### src/rtl/matrix_stream_reader_pkg.sv
// Shared definitions for the transformer matrix path: element and matrix
// geometry, the stream reader state encoding, the beat payload and the
// address helper used for row-major and transposed reads.
package transformer_pkg;

  localparam int DATA_W      = 16;
  localparam int DIM         = 64;
  localparam int LOG2_DIM    = $clog2(DIM);
  localparam int ADDR_W      = 2 * LOG2_DIM;
  localparam int MAT_ENTRIES = DIM * DIM;

  typedef enum logic [1:0] {
    IDLE  = 2'd0,
    RUN   = 2'd1,
    DRAIN = 2'd2,
    DONE  = 2'd3
  } reader_state_t;

  typedef struct packed {
    logic [DATA_W-1:0]   data;
    logic [LOG2_DIM-1:0] row;
    logic [LOG2_DIM-1:0] col;
    logic                last_col;
    logic                last;
  } beat_t;

  // Maps the linear issue index to an SRAM address; transposed order swaps
  // the row and column halves so the stream walks the matrix by columns.
  function automatic logic [ADDR_W-1:0] reader_addr(input logic [ADDR_W-1:0] idx,
                                                   input logic              xpose);
    logic [LOG2_DIM-1:0] r;
    logic [LOG2_DIM-1:0] c;
    r = idx[ADDR_W-1:LOG2_DIM];
    c = idx[LOG2_DIM-1:0];
    return xpose ? {c, r} : {r, c};
  endfunction

endpackage

### src/rtl/matrix_stream_reader_if.sv
// Bus bundle of the stream reader: the SRAM read port toward the shared
// matrix memory and the valid/ready element stream toward the datapath.
// The master side is the reader itself.
interface matrix_stream_reader_if import transformer_pkg::*; ();

  logic                mem_re;
  logic [ADDR_W-1:0]   mem_raddr;
  logic [DATA_W-1:0]   mem_rdata;
  logic                m_valid;
  logic                m_ready;
  logic [DATA_W-1:0]   m_data;
  logic [LOG2_DIM-1:0] m_row;
  logic [LOG2_DIM-1:0] m_col;
  logic                m_last_col;
  logic                m_last;

  modport master (
    output mem_re, mem_raddr,
    input  mem_rdata,
    output m_valid,
    input  m_ready,
    output m_data, m_row, m_col, m_last_col, m_last
  );

  modport slave (
    input  mem_re, mem_raddr,
    output mem_rdata,
    input  m_valid,
    output m_ready,
    input  m_data, m_row, m_col, m_last_col, m_last
  );

endinterface

### src/rtl/matrix_stream_reader_fifo.sv
// Two-entry synchronous FIFO used as the skid buffer between SRAM read
// returns and the output stream. Pops on an empty buffer are ignored; a push
// into a full buffer is accepted only when a pop frees a slot on the same edge.
module stream_fifo2 #(
  parameter int W = 8
) (
  input  logic         clk,
  input  logic         rst,
  input  logic         push,
  input  logic         pop,
  input  logic [W-1:0] din,
  output logic [W-1:0] dout,
  output logic [1:0]   count,
  output logic         full,
  output logic         empty
);

  logic [W-1:0] slot_q [2];
  logic         wr_ptr_q;
  logic         rd_ptr_q;
  logic [1:0]   count_q;
  logic         do_push;
  logic         do_pop;

  assign empty   = (count_q == 2'd0);
  assign full    = (count_q == 2'd2);
  assign count   = count_q;
  assign dout    = slot_q[rd_ptr_q];
  assign do_pop  = pop && !empty;
  assign do_push = push && (!full || do_pop);

  // Pointer and occupancy bookkeeping; a simultaneous push and pop leaves the count unchanged
  always_ff @(posedge clk) begin
    if (rst) begin
      wr_ptr_q <= 1'b0;
      rd_ptr_q <= 1'b0;
      count_q  <= 2'd0;
    end else begin
      if (do_push) wr_ptr_q <= !wr_ptr_q;
      if (do_pop)  rd_ptr_q <= !rd_ptr_q;
      if (do_push && !do_pop)      count_q <= count_q + 2'd1;
      else if (do_pop && !do_push) count_q <= count_q - 2'd1;
    end
  end

  // Payload storage; when full, the slot being written is the one popped on this edge
  always_ff @(posedge clk) begin
    if (rst) begin
      slot_q[0] <= '0;
      slot_q[1] <= '0;
    end else if (do_push) begin
      slot_q[wr_ptr_q] <= din;
    end
  end

endmodule

### src/rtl/matrix_stream_reader.sv
// Streams the 64x64 matrix from the shared SRAM to the transformer datapath,
// one element per beat, in row-major or transposed order. Reads are issued
// only when the two-entry buffer plus the single in-flight read can absorb the
// result, so backpressure never drops or duplicates an element.
module matrix_stream_reader import transformer_pkg::*; (
  input  logic                    sys_clk,
  input  logic                    sys_rst,
  input  logic                    start,
  input  logic                    transpose,
  matrix_stream_reader_if.master  bus,
  output logic                    busy,
  output logic                    done
);

  localparam logic [ADDR_W-1:0] LAST_IDX = ADDR_W'(MAT_ENTRIES - 1);

  reader_state_t       state_q;
  reader_state_t       state_d;
  logic [ADDR_W-1:0]   idx_q;
  logic [ADDR_W-1:0]   raddr_q;
  logic [ADDR_W-1:0]   issue_addr;
  logic                xpose_q;
  logic                inflight_q;
  logic [LOG2_DIM-1:0] issue_row;
  logic [LOG2_DIM-1:0] issue_col;
  logic [LOG2_DIM-1:0] fl_row_q;
  logic [LOG2_DIM-1:0] fl_col_q;
  logic                fl_last_col_q;
  logic                fl_last_q;
  beat_t               push_beat;
  beat_t               head_beat;
  beat_t               out_beat;
  logic                push;
  logic                pop;
  logic                issue;
  logic                fifo_full;
  logic                fifo_empty;
  logic [1:0]          fifo_count;
  logic [2:0]          projected;

  assign issue_row  = idx_q[ADDR_W-1:LOG2_DIM];
  assign issue_col  = idx_q[LOG2_DIM-1:0];
  assign issue_addr = reader_addr(idx_q, xpose_q);

  assign pop       = !fifo_empty && bus.m_ready;
  assign projected = {1'b0, fifo_count} + {2'b00, inflight_q} - {2'b00, pop};
  assign issue     = (state_q == RUN) && (projected < 3'd2);

  assign bus.mem_re    = issue;
  assign bus.mem_raddr = issue ? issue_addr : raddr_q;

  assign push      = inflight_q;
  assign push_beat = '{data:     bus.mem_rdata,
                       row:      fl_row_q,
                       col:      fl_col_q,
                       last_col: fl_last_col_q,
                       last:     fl_last_q};

  assign out_beat       = fifo_empty ? '0 : head_beat;
  assign bus.m_valid    = !fifo_empty;
  assign bus.m_data     = out_beat.data;
  assign bus.m_row      = out_beat.row;
  assign bus.m_col      = out_beat.col;
  assign bus.m_last_col = out_beat.last_col;
  assign bus.m_last     = out_beat.last;

  assign busy = (state_q != IDLE);
  assign done = (state_q == DONE);

  stream_fifo2 #(
    .W ($bits(beat_t))
  ) u_fifo (
    .clk   (sys_clk),
    .rst   (sys_rst),
    .push  (push),
    .pop   (pop),
    .din   (push_beat),
    .dout  (head_beat),
    .count (fifo_count),
    .full  (fifo_full),
    .empty (fifo_empty)
  );

  // State register
  always_ff @(posedge sys_clk) begin
    if (sys_rst) state_q <= IDLE;
    else         state_q <= state_d;
  end

  // Next-state logic: start is only honoured in IDLE, DONE lasts a single cycle
  always_comb begin
    state_d = state_q;
    unique case (state_q)
      IDLE:    if (start) state_d = RUN;
      RUN:     if (issue && (idx_q == LAST_IDX)) state_d = DRAIN;
      DRAIN:   if (pop && out_beat.last) state_d = DONE;
      DONE:    state_d = IDLE;
      default: state_d = IDLE;
    endcase
  end

  // Issue counter and latched order; the counter stops at the last element instead of wrapping
  always_ff @(posedge sys_clk) begin
    if (sys_rst) begin
      idx_q   <= '0;
      xpose_q <= 1'b0;
    end else if ((state_q == IDLE) && start) begin
      idx_q   <= '0;
      xpose_q <= transpose;
    end else if (issue && (idx_q != LAST_IDX)) begin
      idx_q <= idx_q + ADDR_W'(1);
    end
  end

  // In-flight read tracking; reset clears the flag so a late SRAM return is never buffered
  always_ff @(posedge sys_clk) begin
    if (sys_rst) begin
      inflight_q    <= 1'b0;
      fl_row_q      <= '0;
      fl_col_q      <= '0;
      fl_last_col_q <= 1'b0;
      fl_last_q     <= 1'b0;
      raddr_q       <= '0;
    end else begin
      inflight_q <= issue;
      if (issue) begin
        fl_row_q      <= issue_row;
        fl_col_q      <= issue_col;
        fl_last_col_q <= (issue_col == LOG2_DIM'(DIM - 1));
        fl_last_q     <= (idx_q == LAST_IDX);
        raddr_q       <= issue_addr;
      end
    end
  end

  // Buffer overflow guard: the issue throttle must make this impossible
  always_ff @(posedge sys_clk) begin
    if (!sys_rst) assert (!(fifo_full && push && !pop));
  end

endmodule

### src/flat_wrapper.sv
// flat-port wrapper written by rule: the top's interface ports become plain ports
module matrix_stream_reader_flat import transformer_pkg::*;
  (sys_clk, sys_rst, start, transpose, busy, done, bus_mem_re, bus_mem_raddr, bus_mem_rdata, bus_m_valid, bus_m_ready, bus_m_data, bus_m_row, bus_m_col, bus_m_last_col, bus_m_last);
  matrix_stream_reader_if bus_i ();
  input  logic sys_clk;
  input  logic sys_rst;
  input  logic start;
  input  logic transpose;
  output logic busy;
  output logic done;
  output wire logic [$bits(bus_i.mem_re)-1:0] bus_mem_re;
  output wire logic [$bits(bus_i.mem_raddr)-1:0] bus_mem_raddr;
  input wire logic [$bits(bus_i.mem_rdata)-1:0] bus_mem_rdata;
  output wire logic [$bits(bus_i.m_valid)-1:0] bus_m_valid;
  input wire logic [$bits(bus_i.m_ready)-1:0] bus_m_ready;
  output wire logic [$bits(bus_i.m_data)-1:0] bus_m_data;
  output wire logic [$bits(bus_i.m_row)-1:0] bus_m_row;
  output wire logic [$bits(bus_i.m_col)-1:0] bus_m_col;
  output wire logic [$bits(bus_i.m_last_col)-1:0] bus_m_last_col;
  output wire logic [$bits(bus_i.m_last)-1:0] bus_m_last;
  assign bus_mem_re = bus_i.mem_re;
  assign bus_mem_raddr = bus_i.mem_raddr;
  assign bus_i.mem_rdata = bus_mem_rdata;
  assign bus_m_valid = bus_i.m_valid;
  assign bus_i.m_ready = bus_m_ready;
  assign bus_m_data = bus_i.m_data;
  assign bus_m_row = bus_i.m_row;
  assign bus_m_col = bus_i.m_col;
  assign bus_m_last_col = bus_i.m_last_col;
  assign bus_m_last = bus_i.m_last;
  matrix_stream_reader u_core (.sys_clk(sys_clk), .sys_rst(sys_rst), .start(start), .transpose(transpose), .bus(bus_i), .busy(busy), .done(done));
endmodule
### config.mk
export PLATFORM = asap7
export DESIGN_NAME = matrix_stream_reader_flat
export DESIGN_NICKNAME = d
export VERILOG_FILES = /design/src/rtl/matrix_stream_reader_pkg.sv /design/src/rtl/matrix_stream_reader_if.sv /design/src/rtl/matrix_stream_reader_fifo.sv /design/src/rtl/matrix_stream_reader.sv /design/src/flat_wrapper.sv
export SDC_FILE = /design/constraint.sdc
export NUM_CORES = 1
export LEC_CHECK = 0
export ABC_AREA = 1
export BUFFER_PORTS_ARGS = -buffer_cell BUFx2_ASAP7_75t_R
export CORE_UTILIZATION = 40
export CORNER = BC
export CTS_CLUSTER_SIZE = 16
export DETAILED_ROUTE_END_ITERATION = 16
export GPL_TIMING_DRIVEN = 0
export HOLD_SLACK_MARGIN = 2.0
export PLACE_DENSITY = 0.71
export SYNTH_ARGS = -nofsm -noshare
export SYNTH_HDL_FRONTEND = slang
export SYNTH_SLANG_ARGS = --single-unit
### constraint.sdc
# times in ps, capacitances in fF
create_clock -name sys_clk -period 192 [get_ports sys_clk]
set_clock_uncertainty 5 [all_clocks]
set_input_delay 9.6 -clock sys_clk [delete_from_list [all_inputs] [get_ports sys_clk]]
set_output_delay 9.6 -clock sys_clk [all_outputs]
set_load 0.5 [all_outputs]
==> flow_summary.rst, run 1 <==
.. list-table::
   :header-rows: 1

   * - Metric
     - Value
   * - Placement Cell Area
     - 80.2 um^2
   * - Total power
     - 2030 uW
   * - Largest stage delay, worst path
     - roughly 51 ps
   * - Setup slack of the worst register-to-register path
     - -13 ps
   * - Worst R2R Start
     - u_core.u_fifo.count[0]$_SDFFE_PP0P_
   * - Count of nets left with antenna violations after detail routing
     - 0
   * - Top fanout value on the critical path
     - 10
   * - Library cell with the largest summed area after synthesis
     - DFFHQNx1
   * - Launching element type of the critical path
     - register
   * - Mapped Area
     - 72.5 um^2
   * - Max_slew headroom
     - 75.9%
   * - Most used standard cell by instance count after synthesis
     - DFFHQNx1
   * - Violations in the final reports
     - setup timing
   * - Core outline area
     - 177 um^2
   * - Crit share post-route
     - 118%
   * - Via count of the first global-routing pass
     - 5048
   * - Routed wire length
     - 1500 um
   * - I/O pins
     - 67
   * - Post-synthesis simple-gate area fraction
     - 14.9%
   * - Main combinational cell family by area after synthesis
     - compound AO/OA/AOI/OAI gates
   * - Routed vias/inst
     - 6.46
   * - Fmax
     - about 4400 MHz
   * - Xor/xnor share of the synthesized area
     - 1.11%
   * - Number of flip-flops and latches in the synthesized netlist
     - ~110
   * - Most common cell on crit path
     - BUFx6f
   * - Largest net degree at the start of global routing
     - 19
   * - DR WL M3
     - 756 um
   * - Slew @ Worst Pin
     - just under 80 ps
   * - Cell depth of the worst hold path
     - 5
   * - Cell at the root of the clock tree
     - BUFx4
   * - Power density over the cells
     - 20900 nW/um^2
   * - Clock insertion delay at the later pin of the skew report
     - between 50 and 60 ps
   * - Most instantiated cells after synthesis
     - 107 x DFFHQNx1, 60 x OAI22x1, 51 x INVx1
   * - Number of I/O port buffers
     - 66
   * - Average cell area after synthesis
     - 0.141 um^2
   * - Primary FF master, synth
     - DFFHQNx1
   * - Arr. time, crit path
     - roughly 210 ps
   * - Crit path kind
     - register to output port
   * - Gate count after technology mapping
     - 514
   * - Post-layout nets
     - 736
   * - Overall die area
     - around 240 um^2
   * - Routed length on M2
     - 591 um
   * - Total via count in the routed design
     - 5285
   * - RR Endpoint
     - u_core.idx_q[0]$_SDFFE_PP0P_
   * - Mean routed wirelength per cell
     - around 1.8 um
   * - Number of maximum-capacitance violations
     - 0
   * - Cts bufs inserted
     - 9
   * - Die extent in x
     - 15.5 um
   * - Post-detailed-route DRC marker count
     - 0
   * - Complex-gate fraction of the synthesized area
     - between 30% and 40%
   * - Kind of capture point of the worst setup path
     - output port
   * - Initial DRT Pass Iterations
     - 4
   * - CTS H-Tree Depth
     - 3
   * - Final Hold Viols
     - 0
   * - Clock tree from TritonCTS
     - done
   * - Sink count of the clock tree
     - roughly 110
   * - Cell types occupying the most area after synthesis
     - DFFHQNx1 43%, OAI22x1 12%, AOI21x1 7.2%, NAND2x1 5.9%, NOR2x1 4.3%
   * - CP cell instances
     - NOR2x2, AOI21x1, OAI21x1, BUFx6f, BUFx6f, NAND2x1, OA21x2, BUFx2
   * - Worst Reg-to-Reg Cells
     - 9
   * - Source of the worst hold timing path
     - sys_rst
   * - Syn. warnings
     - 1
   * - Final min period
     - 227 ps
   * - Area share of the largest cell type after synthesis
     - a little over two fifths
   * - Data required time of the worst path
     - 177 ps
   * - Area added between synthesis and finish
     - 33.9%
   * - All-layer global routing usage
     - roughly 7.5%
   * - Leakage dissipation
     - 0.0640 uW
   * - Post-synthesis share of cell area spent on full adders, half adders and majority gates
     - 0%
   * - Type of the tightest min-delay check
     - primary input to register
   * - Synthesized netlist net count
     - 535
   * - Hpwl dp
     - approximately 1000 um
   * - Total number of placement rows
     - between 40 and 50
   * - Number of max-slew violations in the final report
     - 0
   * - Fraction of final layout cells sized beyond drive strength 1
     - about half
   * - M4 Routed Length
     - approximately 120 um
   * - Initial standard-cell utilization of the core
     - about two fifths
   * - Run status
     - finished, violations left
   * - Kind of cell adding the most delay to the critical path
     - flip-flops
   * - Diodes inserted
     - 0
   * - Violation count after the first detailed-routing iteration
     - 81
   * - Maximum ir drop on the vdd rail
     - between 7000 and 8000 uV
   * - Last weighted congestion value of the routability-driven placer
     - 0.552
   * - Total congestion overflow
     - 0
   * - Post-route design area
     - 97.1 um^2
   * - Setup Slack @ Placement
     - -13.9 ps
   * - Proportion of synthesized chip area in sequential cells
     - 43.0%
   * - Number of buffers and inverters on the critical path
     - 3
   * - Number of setup violations in the final report
     - 58
   * - Maximum buffer depth of the clock tree
     - 2
   * - Clk slew on worst S/H paths
     - 25 ps
   * - Minimum setup slack in the final design
     - -35.4 ps
   * - Count of different cell masters after synthesis
     - 26
   * - Unrepaired setup endpoints after global routing
     - yes
   * - Async set-reset flop share out of synthesis
     - 0%
   * - Slowest cell on crit path
     - DFFHQNx2
   * - Chip height
     - 15.5 um
   * - First-pass GRT wire length
     - 2360 um
   * - Hold worst-path end
     - u_core.fl_row_q[2]$_SDFFE_PP0P_
-- how the worst max path moves through the flow --
stage	to	cells after the start	start
2_1_floorplan	u_core.idx_q[9]$_SDFFE_PP0P_	7	u_core.idx_q[0]$_SDFFE_PP0P_
3_3_place_gp	u_core.idx_q[0]$_SDFFE_PP0P_	7	u_core.u_fifo.count[0]$_SDFFE_PP0P_
3_5_place_dp	u_core.idx_q[8]$_SDFFE_PP0P_	7	u_core.idx_q[0]$_SDFFE_PP0P_
4_1_cts	bus_mem_raddr[0]	8	u_core.inflight_q$_SDFF_PP0_
5_1_grt	bus_mem_raddr[0]	8	u_core.inflight_q$_SDFF_PP0_
6_report	bus_mem_raddr[4]	8	u_core.inflight_q$_SDFF_PP0_
-- cells by family (layout without fill, tap and decap cells) --
logic type      Yosys count  in the layout
compound gates          195            195
simple gates            112            112
flops                   107            107
buf+inv                  95            301
xor+xnor                  5              5
-- per-layer routing --
layer / GRT usage [%] / vias to the layer above / share of wire, %
M1: - / 2148 / -
M2: 16.6 / 2873 / 40
M3: 15.6 / 234 / 51
M4: 2.58 / 30 / 8.0
M5: 1.51 / 0 / 1.9
M6: 0 / 0 / 0
M7: 0 / - / 0
-- worst register-to-register path: cells and delay by family, from the launching register on --
kind / cells / stage delay (ps)
compound gates: 2 / 29
buf+inv: 4 / 62
flops: 1 / 52
simple gates: 3 / 49
-- power breakdown --
part / internal [uW] / switching (uW) / total, uW
sequential: 897 / 34.4 / 931
combinational: 267 / 222 / 489
clock: 303 / 303 / 606
-- layout make-up --
type,count,area [um^2]
plain buffers,41,4.42
clock buffers,12,2.03
clock inverters,4,0.598
fillers,800,80.1
inverters,53,2.54
multi-input cells,312,37.0
flip-flops and latches,107,31.3
well taps,98,2.86
repair buffers,190,16.2
repair inverters,1,0.102
-- layout by cell type (no fill, tap or decap), types with 10 or more instances in the layout --
cell type	count
NAND2x1	34
BUFx2	122
DFFHQNx1	101
AO22x2	18
NAND2x2	16
AOI21x1	45
AND2x4	10
INVx1	47
BUFx3	77
NOR2x1	32
OA21x2	19
BUFx6f	28
OAI22x1	60
AO21x1	30
OA211x2	11
-- sequential cells by signal (all words and copies together), names as in the netlist, named ones only --
name and cells:
u_core.fl_col_q 6, u_core.fl_last_col_q 1, u_core.fl_last_q 1, u_core.fl_row_q 6
u_core.idx_q 12, u_core.inflight_q 1, u_core.raddr_q 12, u_core.state_q 2
u_core.u_fifo.count 2, u_core.u_fifo.rd_ptr_q 1, u_core.u_fifo.slot_q 60, u_core.u_fifo.wr_ptr_q 1
u_core.xpose_q 1
-- what timing repair did --
item / in CTS / in global routing
hold buffers: 78 / 0
pin swaps: 6 / 32
hold endpoints to repair: 49 / 0
gates cloned: 2 / 5
gates resized for setup: 40 / 121
setup buffers: 20 / 20
endpoints found under the setup margin: 79 / 115
-- stage by stage --
step / cells / TNS, ps / hold WS, ps / utilization (%)
2_1_floorplan: 514 / 0 / 8.63 / -
3_3_place_gp: 678 / -194 / 21.7 / 45.2
3_5_place_dp: 678 / -272 / 21.8 / 45.2
4_1_cts: 793 / -1026 / 6.09 / 51.6
5_1_grt: 818 / -1806 / 5.13 / 54.8
6_report: 818 / -1275 / 6.82 / 54.8
Power figures use the tool's default switching activity.
==> run 2: changes to the inputs <==
Settings changed: HOLD_SLACK_MARGIN 2.0 to not set, PLACE_DENSITY 0.71 to 0.69, SETUP_SLACK_MARGIN set to 40.0.
Clock period 192 ps to 260 ps, I/O delays scaled along.
==> flow_summary.rst, run 2 (synthesis results as in run 1) <==
.. list-table::
   :header-rows: 1

   * - Metric
     - Value
   * - Cts bufs inserted
     - 9 (unchanged)
   * - Number of standard cells in the layout, taps in and fillers out
     - 786 (was 818)
   * - Hpwl dp
     - 1040 um (was 1010 um)
   * - Number of fillers in the final layout
     - 851 (was 800)
   * - Core utilization of the finished layout
     - 51.5% (was 54.8%)
   * - Kind of capture point of the worst setup path
     - output port (unchanged)
   * - Power density over the cells
     - 15400 nW/um^2 (was 20900 nW/um^2)
   * - Largest net degree at the start of global routing
     - 20 (was 19)
   * - Number of setup violations in the final report
     - 0 (was 58)
   * - CTS H-Tree Depth
     - 3 (unchanged)
   * - Leading cell types in the layout, fill and taps excluded
     - 141 x BUFx2, 105 x DFFHQNx1, 60 x OAI22x1 (was 122 x BUFx2, 101 x DFFHQNx1, 77 x BUFx3)
   * - Worst Reg-to-Reg Cells
     - 9 (unchanged)
   * - Count of nets left with antenna violations after detail routing
     - 0 (unchanged)
   * - Max_slew headroom
     - 78.4% (was 75.9%)
   * - Type of the tightest min-delay check
     - primary input to register (unchanged)
   * - Area added between synthesis and finish
     - 25.8% (was 33.9%)
   * - Setup Slack @ Placement
     - 52.7 ps (was -13.9 ps)
   * - Final min period
     - 231 ps
   * - Number of I/O port buffers
     - 66 (unchanged)
   * - Leakage dissipation
     - 0.0552 uW (was 0.0640 uW)
   * - Last weighted congestion value of the routability-driven placer
     - 0.542 (was 0.552)
   * - Clock insertion delay at the later pin of the skew report
     - 51 ps (about the same)
   * - Initial DRT Pass Iterations
     - 2 (was 4)
   * - Hold worst-path end
     - u_core.state_q[1]$_SDFFE_PP0P_ (was u_core.fl_row_q[2]$_SDFFE_PP0P_)
   * - Crit share post-route
     - between 80% and 90%
   * - Post-layout nets
     - 704 (was 736)
   * - Total congestion overflow
     - 0 (unchanged)
   * - Crit path kind
     - register to output port (unchanged)
   * - Diodes inserted
     - 0 (unchanged)
   * - Clk slew on worst S/H paths
     - 25 ps (about the same)
   * - Core outline area
     - 177 um^2 (unchanged)
   * - Run status
     - completed (was finished, violations left)
   * - Total Neg Setup Slack
     - 0 ps (was -1275 ps)
   * - Clock tree from TritonCTS
     - done (unchanged)
   * - Largest regs
     - u_core.u_fifo.slot_q (60), u_core.idx_q (12), u_core.raddr_q (12) (unchanged)
   * - Minimum setup slack in the final design
     - 29.0 ps (was -35.4 ps)
   * - RR Endpoint
     - u_core.idx_q[0]$_SDFFE_PP0P_ (unchanged)
   * - Worst R2R Start
     - u_core.u_fifo.count[0]$_SDFFE_PP0P_ (unchanged)
   * - Largest reg by FF count
     - u_core.u_fifo.slot_q (unchanged)
   * - Total via count in the routed design
     - 5077 (was 5285)
   * - Final Hold Viols
     - 0 (unchanged)
   * - Setup slack of the worst register-to-register path
     - 49 ps (was -13 ps)
   * - Maximum buffer depth of the clock tree
     - 2 (unchanged)
   * - Chip height
     - 15.5 um (unchanged)
   * - Source of the worst hold timing path
     - start (was sys_rst)
   * - Routed wire length
     - 1440 um (was 1500 um)
   * - Launching element type of the critical path
     - register (unchanged)
   * - I/O pins
     - 67 (unchanged)
   * - Routed vias/inst
     - 6.46 (about the same)
   * - Arr. time, crit path
     - 213 ps (about the same)
   * - Via count of the first global-routing pass
     - 4863 (was 5048)
   * - Post-route design area
     - 91.2 um^2 (was 97.1 um^2)
   * - Fmax
     - about 4300 MHz
   * - DR WL M3
     - 718 um (was 756 um)
   * - Slew @ Worst Pin
     - 69.1 ps (was 77.1 ps)
   * - Top fanout value on the critical path
     - 10 (unchanged)
   * - Initial standard-cell utilization of the core
     - 40.9% (unchanged)
   * - Routed length on M2
     - 593 um (was 591 um)
   * - All-layer global routing usage
     - 7.37% (was 7.49%)
   * - Number of maximum-capacitance violations
     - 0 (unchanged)
   * - Total number of placement rows
     - 49 (unchanged)
   * - Placement Cell Area
     - 80.2 um^2 (unchanged)
   * - Cell depth of the worst hold path
     - 5 (unchanged)
   * - Number of max-slew violations in the final report
     - 0 (unchanged)
   * - Fraction of final layout cells sized beyond drive strength 1
     - 40.7% (was 49.2%)
   * - Overall die area
     - 239 um^2 (unchanged)
   * - Post-detailed-route DRC marker count
     - 0 (unchanged)
   * - First-pass GRT wire length
     - 2300 um (was 2360 um)
   * - Placed cells
     - 678 (unchanged)
   * - Violation count after the first detailed-routing iteration
     - 81 (unchanged)
   * - Sink count of the clock tree
     - 107 (unchanged)
   * - M4 Routed Length
     - 96 um (was 119 um)
   * - Maximum ir drop on the vdd rail
     - 4360 uV (was 7220 uV)
   * - Mean routed wirelength per cell
     - 1.83 um (about the same)
   * - Die extent in x
     - 15.5 um (unchanged)
   * - Cell at the root of the clock tree
     - BUFx4 (unchanged)
   * - Max reg flops
     - 60 (unchanged)
   * - Data required time of the worst path
     - 242 ps (was 177 ps)
   * - Most common cell after layout, fill and taps aside
     - BUFx2 (unchanged)
   * - Unrepaired setup endpoints after global routing
     - yes (unchanged)
[run 2: cell count changes in the layout (fill, tap and decap cells not counted), moves of 4 or more]
cell      previous run  this run
NOR2x1              32        36
AO22x2              18         0
BUFx2              122       141
BUFx3               77        47
NAND2x2             16         5
AO22x1               1        19
DFFHQNx1           101       105
BUFx4f               1         5
NOR2x2               6         2
NAND2x1             34        45
DFFHQNx2             6         2
BUFx6f              28         5
[run 2: how the worst max path moves through the flow]
stage | startpoint | to | slack, ps | depth (start not counted)
final | u_core.u_fifo.count[0]$_SDFFE_PP0P_ | bus_mem_raddr[3] | 29 | 7
after global routing | u_core.inflight_q$_SDFF_PP0_ | bus_mem_raddr[8] | 21 | 8
after CTS | u_core.inflight_q$_SDFF_PP0_ | bus_mem_raddr[8] | 30 | 8
after detailed placement | u_core.u_fifo.count[0]$_SDFFE_PP0P_ | u_core.idx_q[0]$_SDFFE_PP0P_ | 53 | 7
after global placement | u_core.u_fifo.count[0]$_SDFFE_PP0P_ | u_core.idx_q[0]$_SDFFE_PP0P_ | 55 | 7
after floorplan | u_core.idx_q[0]$_SDFFE_PP0P_ | u_core.idx_q[9]$_SDFFE_PP0P_ | 69 | 7
[run 2: layout make-up]
| cell class | instances | area, um^2 | share of cell area, % |
|---|---|---|---|
| sequential | 107 | 31.2 | 34.2 |
| clock inverter | 5 | 1.17 | 1.28 |
| multi-input combinational | 312 | 35.8 | 39.2 |
| tap | 98 | 2.86 | 3.13 |
| timing repair buffer | 158 | 12.4 | 13.6 |
| clock buffer | 11 | 1.47 | 1.61 |
| inverter | 53 | 2.38 | 2.61 |
| buffer | 42 | 3.98 | 4.36 |
[run 2: timing repair]
action                                 in CTS  in global routing
pin swaps                                   4                  2
setup endpoints to repair                  31                 32
hold buffers                               59                  3
setup buffers                              17                 12
resized for setup                          27                  7
endpoints found under the hold margin      49                  3
cloned                                      1                  0
[run 2: metrics by stage]
step | hold WS, ps | power [uW]
floorplan | 12.0 | 894
global placement | 24.9 | 945
CTS | 0.0461 | 1380
global route | 0.0115 | 1440
detailed placement | 25.3 | 948
finish | 1.90 | 1400
[run 2: critical path, cell delays in order, from the launching register on]
cell and delay, ps:
DFFHQNx2 53, AND3x4 27, OAI21x1 12, BUFx6f 17, BUFx12f 15, NAND2x1 6
OA21x2 13, BUFx2 13
[run 2: report_power, final]
part	total (uW)	switching, uW	internal (uW)
logic	316	149	166
clock network	397	234	163
registers	687	25.3	662
total	1400	409	992
[run 2: metal layers]
metal / vias to the layer above / part of all wire [%] / track usage (%)
M1: 2085 / - / -
M2: 2743 / 41 / 16.8
M3: 215 / 50 / 14.9
M4: 34 / 6.7 / 2.51
M5: 0 / 1.9 / 1.58
M6: 0 / 0 / 0
M7: - / 0 / 0
==> run 3: changes to the inputs <==
Settings changed: GPL_TIMING_DRIVEN 0 to not set.
==> flow_summary.rst, run 3 (synthesis results as in run 1) <==
.. list-table::
   :header-rows: 1

   * - Metric
     - Value
   * - Fmax
     - 4350 MHz (was 4330 MHz)
   * - CP cell instances
     - NOR2x1, AOI21x1, OAI21x1, BUFx10, NAND2x1, OA21x2, BUFx3 (was AND3x4, OAI21x1, BUFx6f, BUFx12f, NAND2x1, OA21x2, BUFx2)
   * - Slowest cell on crit path
     - DFFHQNx2 (unchanged)
   * - I/O pins
     - 67 (unchanged)
   * - Mean routed wirelength per cell
     - 1.88 um (was 1.83 um)
   * - Total via count in the routed design
     - 5011 (was 5077)
   * - First-pass GRT wire length
     - 2320 um (was 2300 um)
   * - Via count of the first global-routing pass
     - 4847 (was 4863)
   * - Initial standard-cell utilization of the core
     - 40.9% (unchanged)
   * - Type of the tightest min-delay check
     - primary input to register (unchanged)
   * - Unrepaired setup endpoints after global routing
     - yes (unchanged)
   * - Largest regs
     - u_core.u_fifo.slot_q (60), u_core.idx_q (12), u_core.raddr_q (12) (unchanged)
   * - Sink count of the clock tree
     - 107 (unchanged)
   * - Arr. time, crit path
     - 212 ps (was 213 ps)
   * - Kind of cell adding the most delay to the critical path
     - compound AO/OA/AOI/OAI gates (was flip-flops)
   * - Largest reg by FF count
     - u_core.u_fifo.slot_q (unchanged)
   * - Hpwl dp
     - 907 um (was 1040 um)
   * - Largest stage delay, worst path
     - 48 ps (was 53 ps)
   * - Total Neg Setup Slack
     - 0 ps (unchanged)
   * - Power density over the cells
     - 15900 nW/um^2 (was 15400 nW/um^2)
   * - Number of max-slew violations in the final report
     - 0 (unchanged)
   * - Maximum buffer depth of the clock tree
     - 2 (unchanged)
   * - Leading cell types in the layout, fill and taps excluded
     - 120 x BUFx2, 103 x DFFHQNx1, 60 x OAI22x1 (was 141 x BUFx2, 105 x DFFHQNx1, 60 x OAI22x1)
   * - Last weighted congestion value of the routability-driven placer
     - 0.541 (was 0.542)
   * - Data required time of the worst path
     - 242 ps (about the same)
   * - Number of I/O port buffers
     - 66 (unchanged)
   * - Violation count after the first detailed-routing iteration
     - 107 (was 81)
   * - Most common cell after layout, fill and taps aside
     - BUFx2 (unchanged)
   * - Crit share post-route
     - 88.4% (was 88.8%)
   * - Number of buffers and inverters on the critical path
     - 2 (was 3)
   * - Initial DRT Pass Iterations
     - 4 (was 2)
   * - Routed wire length
     - 1410 um (was 1440 um)
   * - Top fanout value on the critical path
     - 7 (was 10)
   * - Setup slack of the worst register-to-register path
     - 46 ps (was 49 ps)
   * - CTS H-Tree Depth
     - 3 (unchanged)
   * - Cell at the root of the clock tree
     - BUFx4 (unchanged)
   * - Hold worst-path end
     - u_core.state_q[1]$_SDFFE_PP0P_ (unchanged)
   * - Diodes inserted
     - 0 (unchanged)
   * - Cell depth of the worst hold path
     - 5 (unchanged)
   * - Clock insertion delay at the later pin of the skew report
     - 50 ps (was 51 ps)
   * - Number of setup violations in the final report
     - 0 (unchanged)
   * - Routed vias/inst
     - 6.71 (was 6.46)
   * - Final min period
     - 230 ps (was 231 ps)
   * - Chip height
     - 15.5 um (unchanged)
   * - Maximum ir drop on the vdd rail
     - 5140 uV (was 4360 uV)
   * - Overall die area
     - 239 um^2 (unchanged)
   * - Run status
     - completed (unchanged)
   * - Total number of placement rows
     - 49 (unchanged)
   * - RR Endpoint
     - u_core.u_fifo.slot_q[1][10]$_SDFFCE_PN0P_ (was u_core.idx_q[0]$_SDFFE_PP0P_)
   * - Worst Reg-to-Reg Cells
     - 7 (was 9)
   * - Slew @ Worst Pin
     - 102 ps (was 69.1 ps)
   * - Source of the worst hold timing path
     - start (unchanged)
   * - Number of maximum-capacitance violations
     - 0 (unchanged)
   * - Core utilization of the finished layout
     - 49.3% (was 51.5%)
   * - Max_slew headroom
     - 68.0% (was 78.4%)
   * - Largest net degree at the start of global routing
     - 31 (was 20)
   * - Total congestion overflow
     - 0 (unchanged)
   * - Kind of capture point of the worst setup path
     - output port (unchanged)
   * - Number of fillers in the final layout
     - 850 (was 851)
   * - Die extent in x
     - 15.5 um (unchanged)
   * - Worst R2R Start
     - u_core.u_fifo.count[0]$_SDFFE_PP0P_ (unchanged)
   * - Crit path kind
     - register to output port (unchanged)
   * - Fraction of final layout cells sized beyond drive strength 1
     - 37.6% (was 40.7%)
   * - Count of nets left with antenna violations after detail routing
     - 0 (unchanged)
   * - Post-detailed-route DRC marker count
     - 0 (unchanged)
   * - Max reg flops
     - 60 (unchanged)
   * - Cts bufs inserted
     - 9 (unchanged)
   * - Leakage dissipation
     - 0.0520 uW (was 0.0552 uW)
   * - Post-layout nets
     - 665 (was 704)
   * - Area added between synthesis and finish
     - 20.6% (was 25.8%)
   * - All-layer global routing usage
     - 7.35% (was 7.37%)
   * - Clk slew on worst S/H paths
     - 23 ps (was 25 ps)
   * - Launching element type of the critical path
     - register (unchanged)
   * - Core outline area
     - 177 um^2 (unchanged)
   * - Clock tree from TritonCTS
     - done (unchanged)
   * - Final Hold Viols
     - 0 (unchanged)
==> run 3: metrics by stage <==
| stage | hold WS (ps) | power [uW] | cells | cell area [um^2] | worst slack (ps) |
|---|---|---|---|---|---|
| floorplan | 12.0 | 894 | 514 | 72.5 | 69.2 |
| global placement | 25.0 | 934 | 652 | 78.2 | 46.5 |
| detailed placement | 25.2 | 936 | 652 | 78.2 | 42.3 |
| CTS | 0.739 | 1400 | 745 | 87.1 | 29.6 |
| global route | 2.07 | 1430 | 747 | 87.4 | 22.1 |
| finish | 3.08 | 1390 | 747 | 87.4 | 30.2 |
==> run 3: worst max-delay path by stage <==
stage | startpoint | endpoint | slack (ps) | depth (start not counted)
floorplan | u_core.idx_q[0]$_SDFFE_PP0P_ | u_core.idx_q[9]$_SDFFE_PP0P_ | 69 | 7
global placement | u_core.inflight_q$_SDFF_PP0_ | u_core.idx_q[8]$_SDFFE_PP0P_ | 46 | 7
detailed placement | u_core.inflight_q$_SDFF_PP0_ | u_core.idx_q[8]$_SDFFE_PP0P_ | 42 | 7
CTS | u_core.u_fifo.count[0]$_SDFFE_PP0P_ | bus_mem_raddr[6] | 30 | 6
global route | u_core.inflight_q$_SDFF_PP0_ | bus_mem_raddr[6] | 22 | 7
finish | u_core.inflight_q$_SDFF_PP0_ | bus_mem_raddr[6] | 30 | 7
==> run 3: routing by layer <==
metal / up-vias / wire [um] / GRT usage [%]
M1: 2007 / - / -
M3: 225 / 691 / 14.8
M6: 0 / 0 / 0
M5: 0 / 28 / 1.68
M7: - / 0 / 0
M4: 34 / 102 / 2.48
M2: 2745 / 584 / 16.7
==> run 3: area by class of cell <==
type	count	area, um^2	share of cell area (%)
Inverter	53	2.42	2.77
Sequential cell	107	31.3	35.8
Multi-Input combinational cell	312	35.7	40.8
Clock inverter	2	0.233	0.267
Clock buffer	14	2.06	2.35
Tap cell	98	2.86	3.27
Timing Repair Buffer	161	12.9	14.7
==> run 3: worst register-to-register path, stage delays in order, from the launching register on <==
cell and delay, ps:
DFFHQNx2 51, BUFx6f 17, AND3x1 23, NOR2x1 16, NAND2x1 15, NAND2x1 8, BUFx3 42, OAI22x1 26
==> run 3: power by group <==
| group | switching, uW | leakage (uW) | total, uW | internal, uW |
|---|---|---|---|---|
| combinational | 143 | 0.0323 | 280 | 137 |
| clock | 216 | 0.00197 | 428 | 212 |
| sequential | 24.6 | 0.0178 | 687 | 662 |
| total | 383 | 0.0520 | 1390 | 1010 |
==> run 3: repair_timing <==
item | CTS | global route
endpoints found under the setup margin | 42 | 24
gates resized for setup | 28 | 7
endpoints found under the hold margin | 54 | 0
hold buffers | 58 | 0
pin swaps | 4 | 3
gates cloned | 4 | 0
setup buffers | 15 | 2
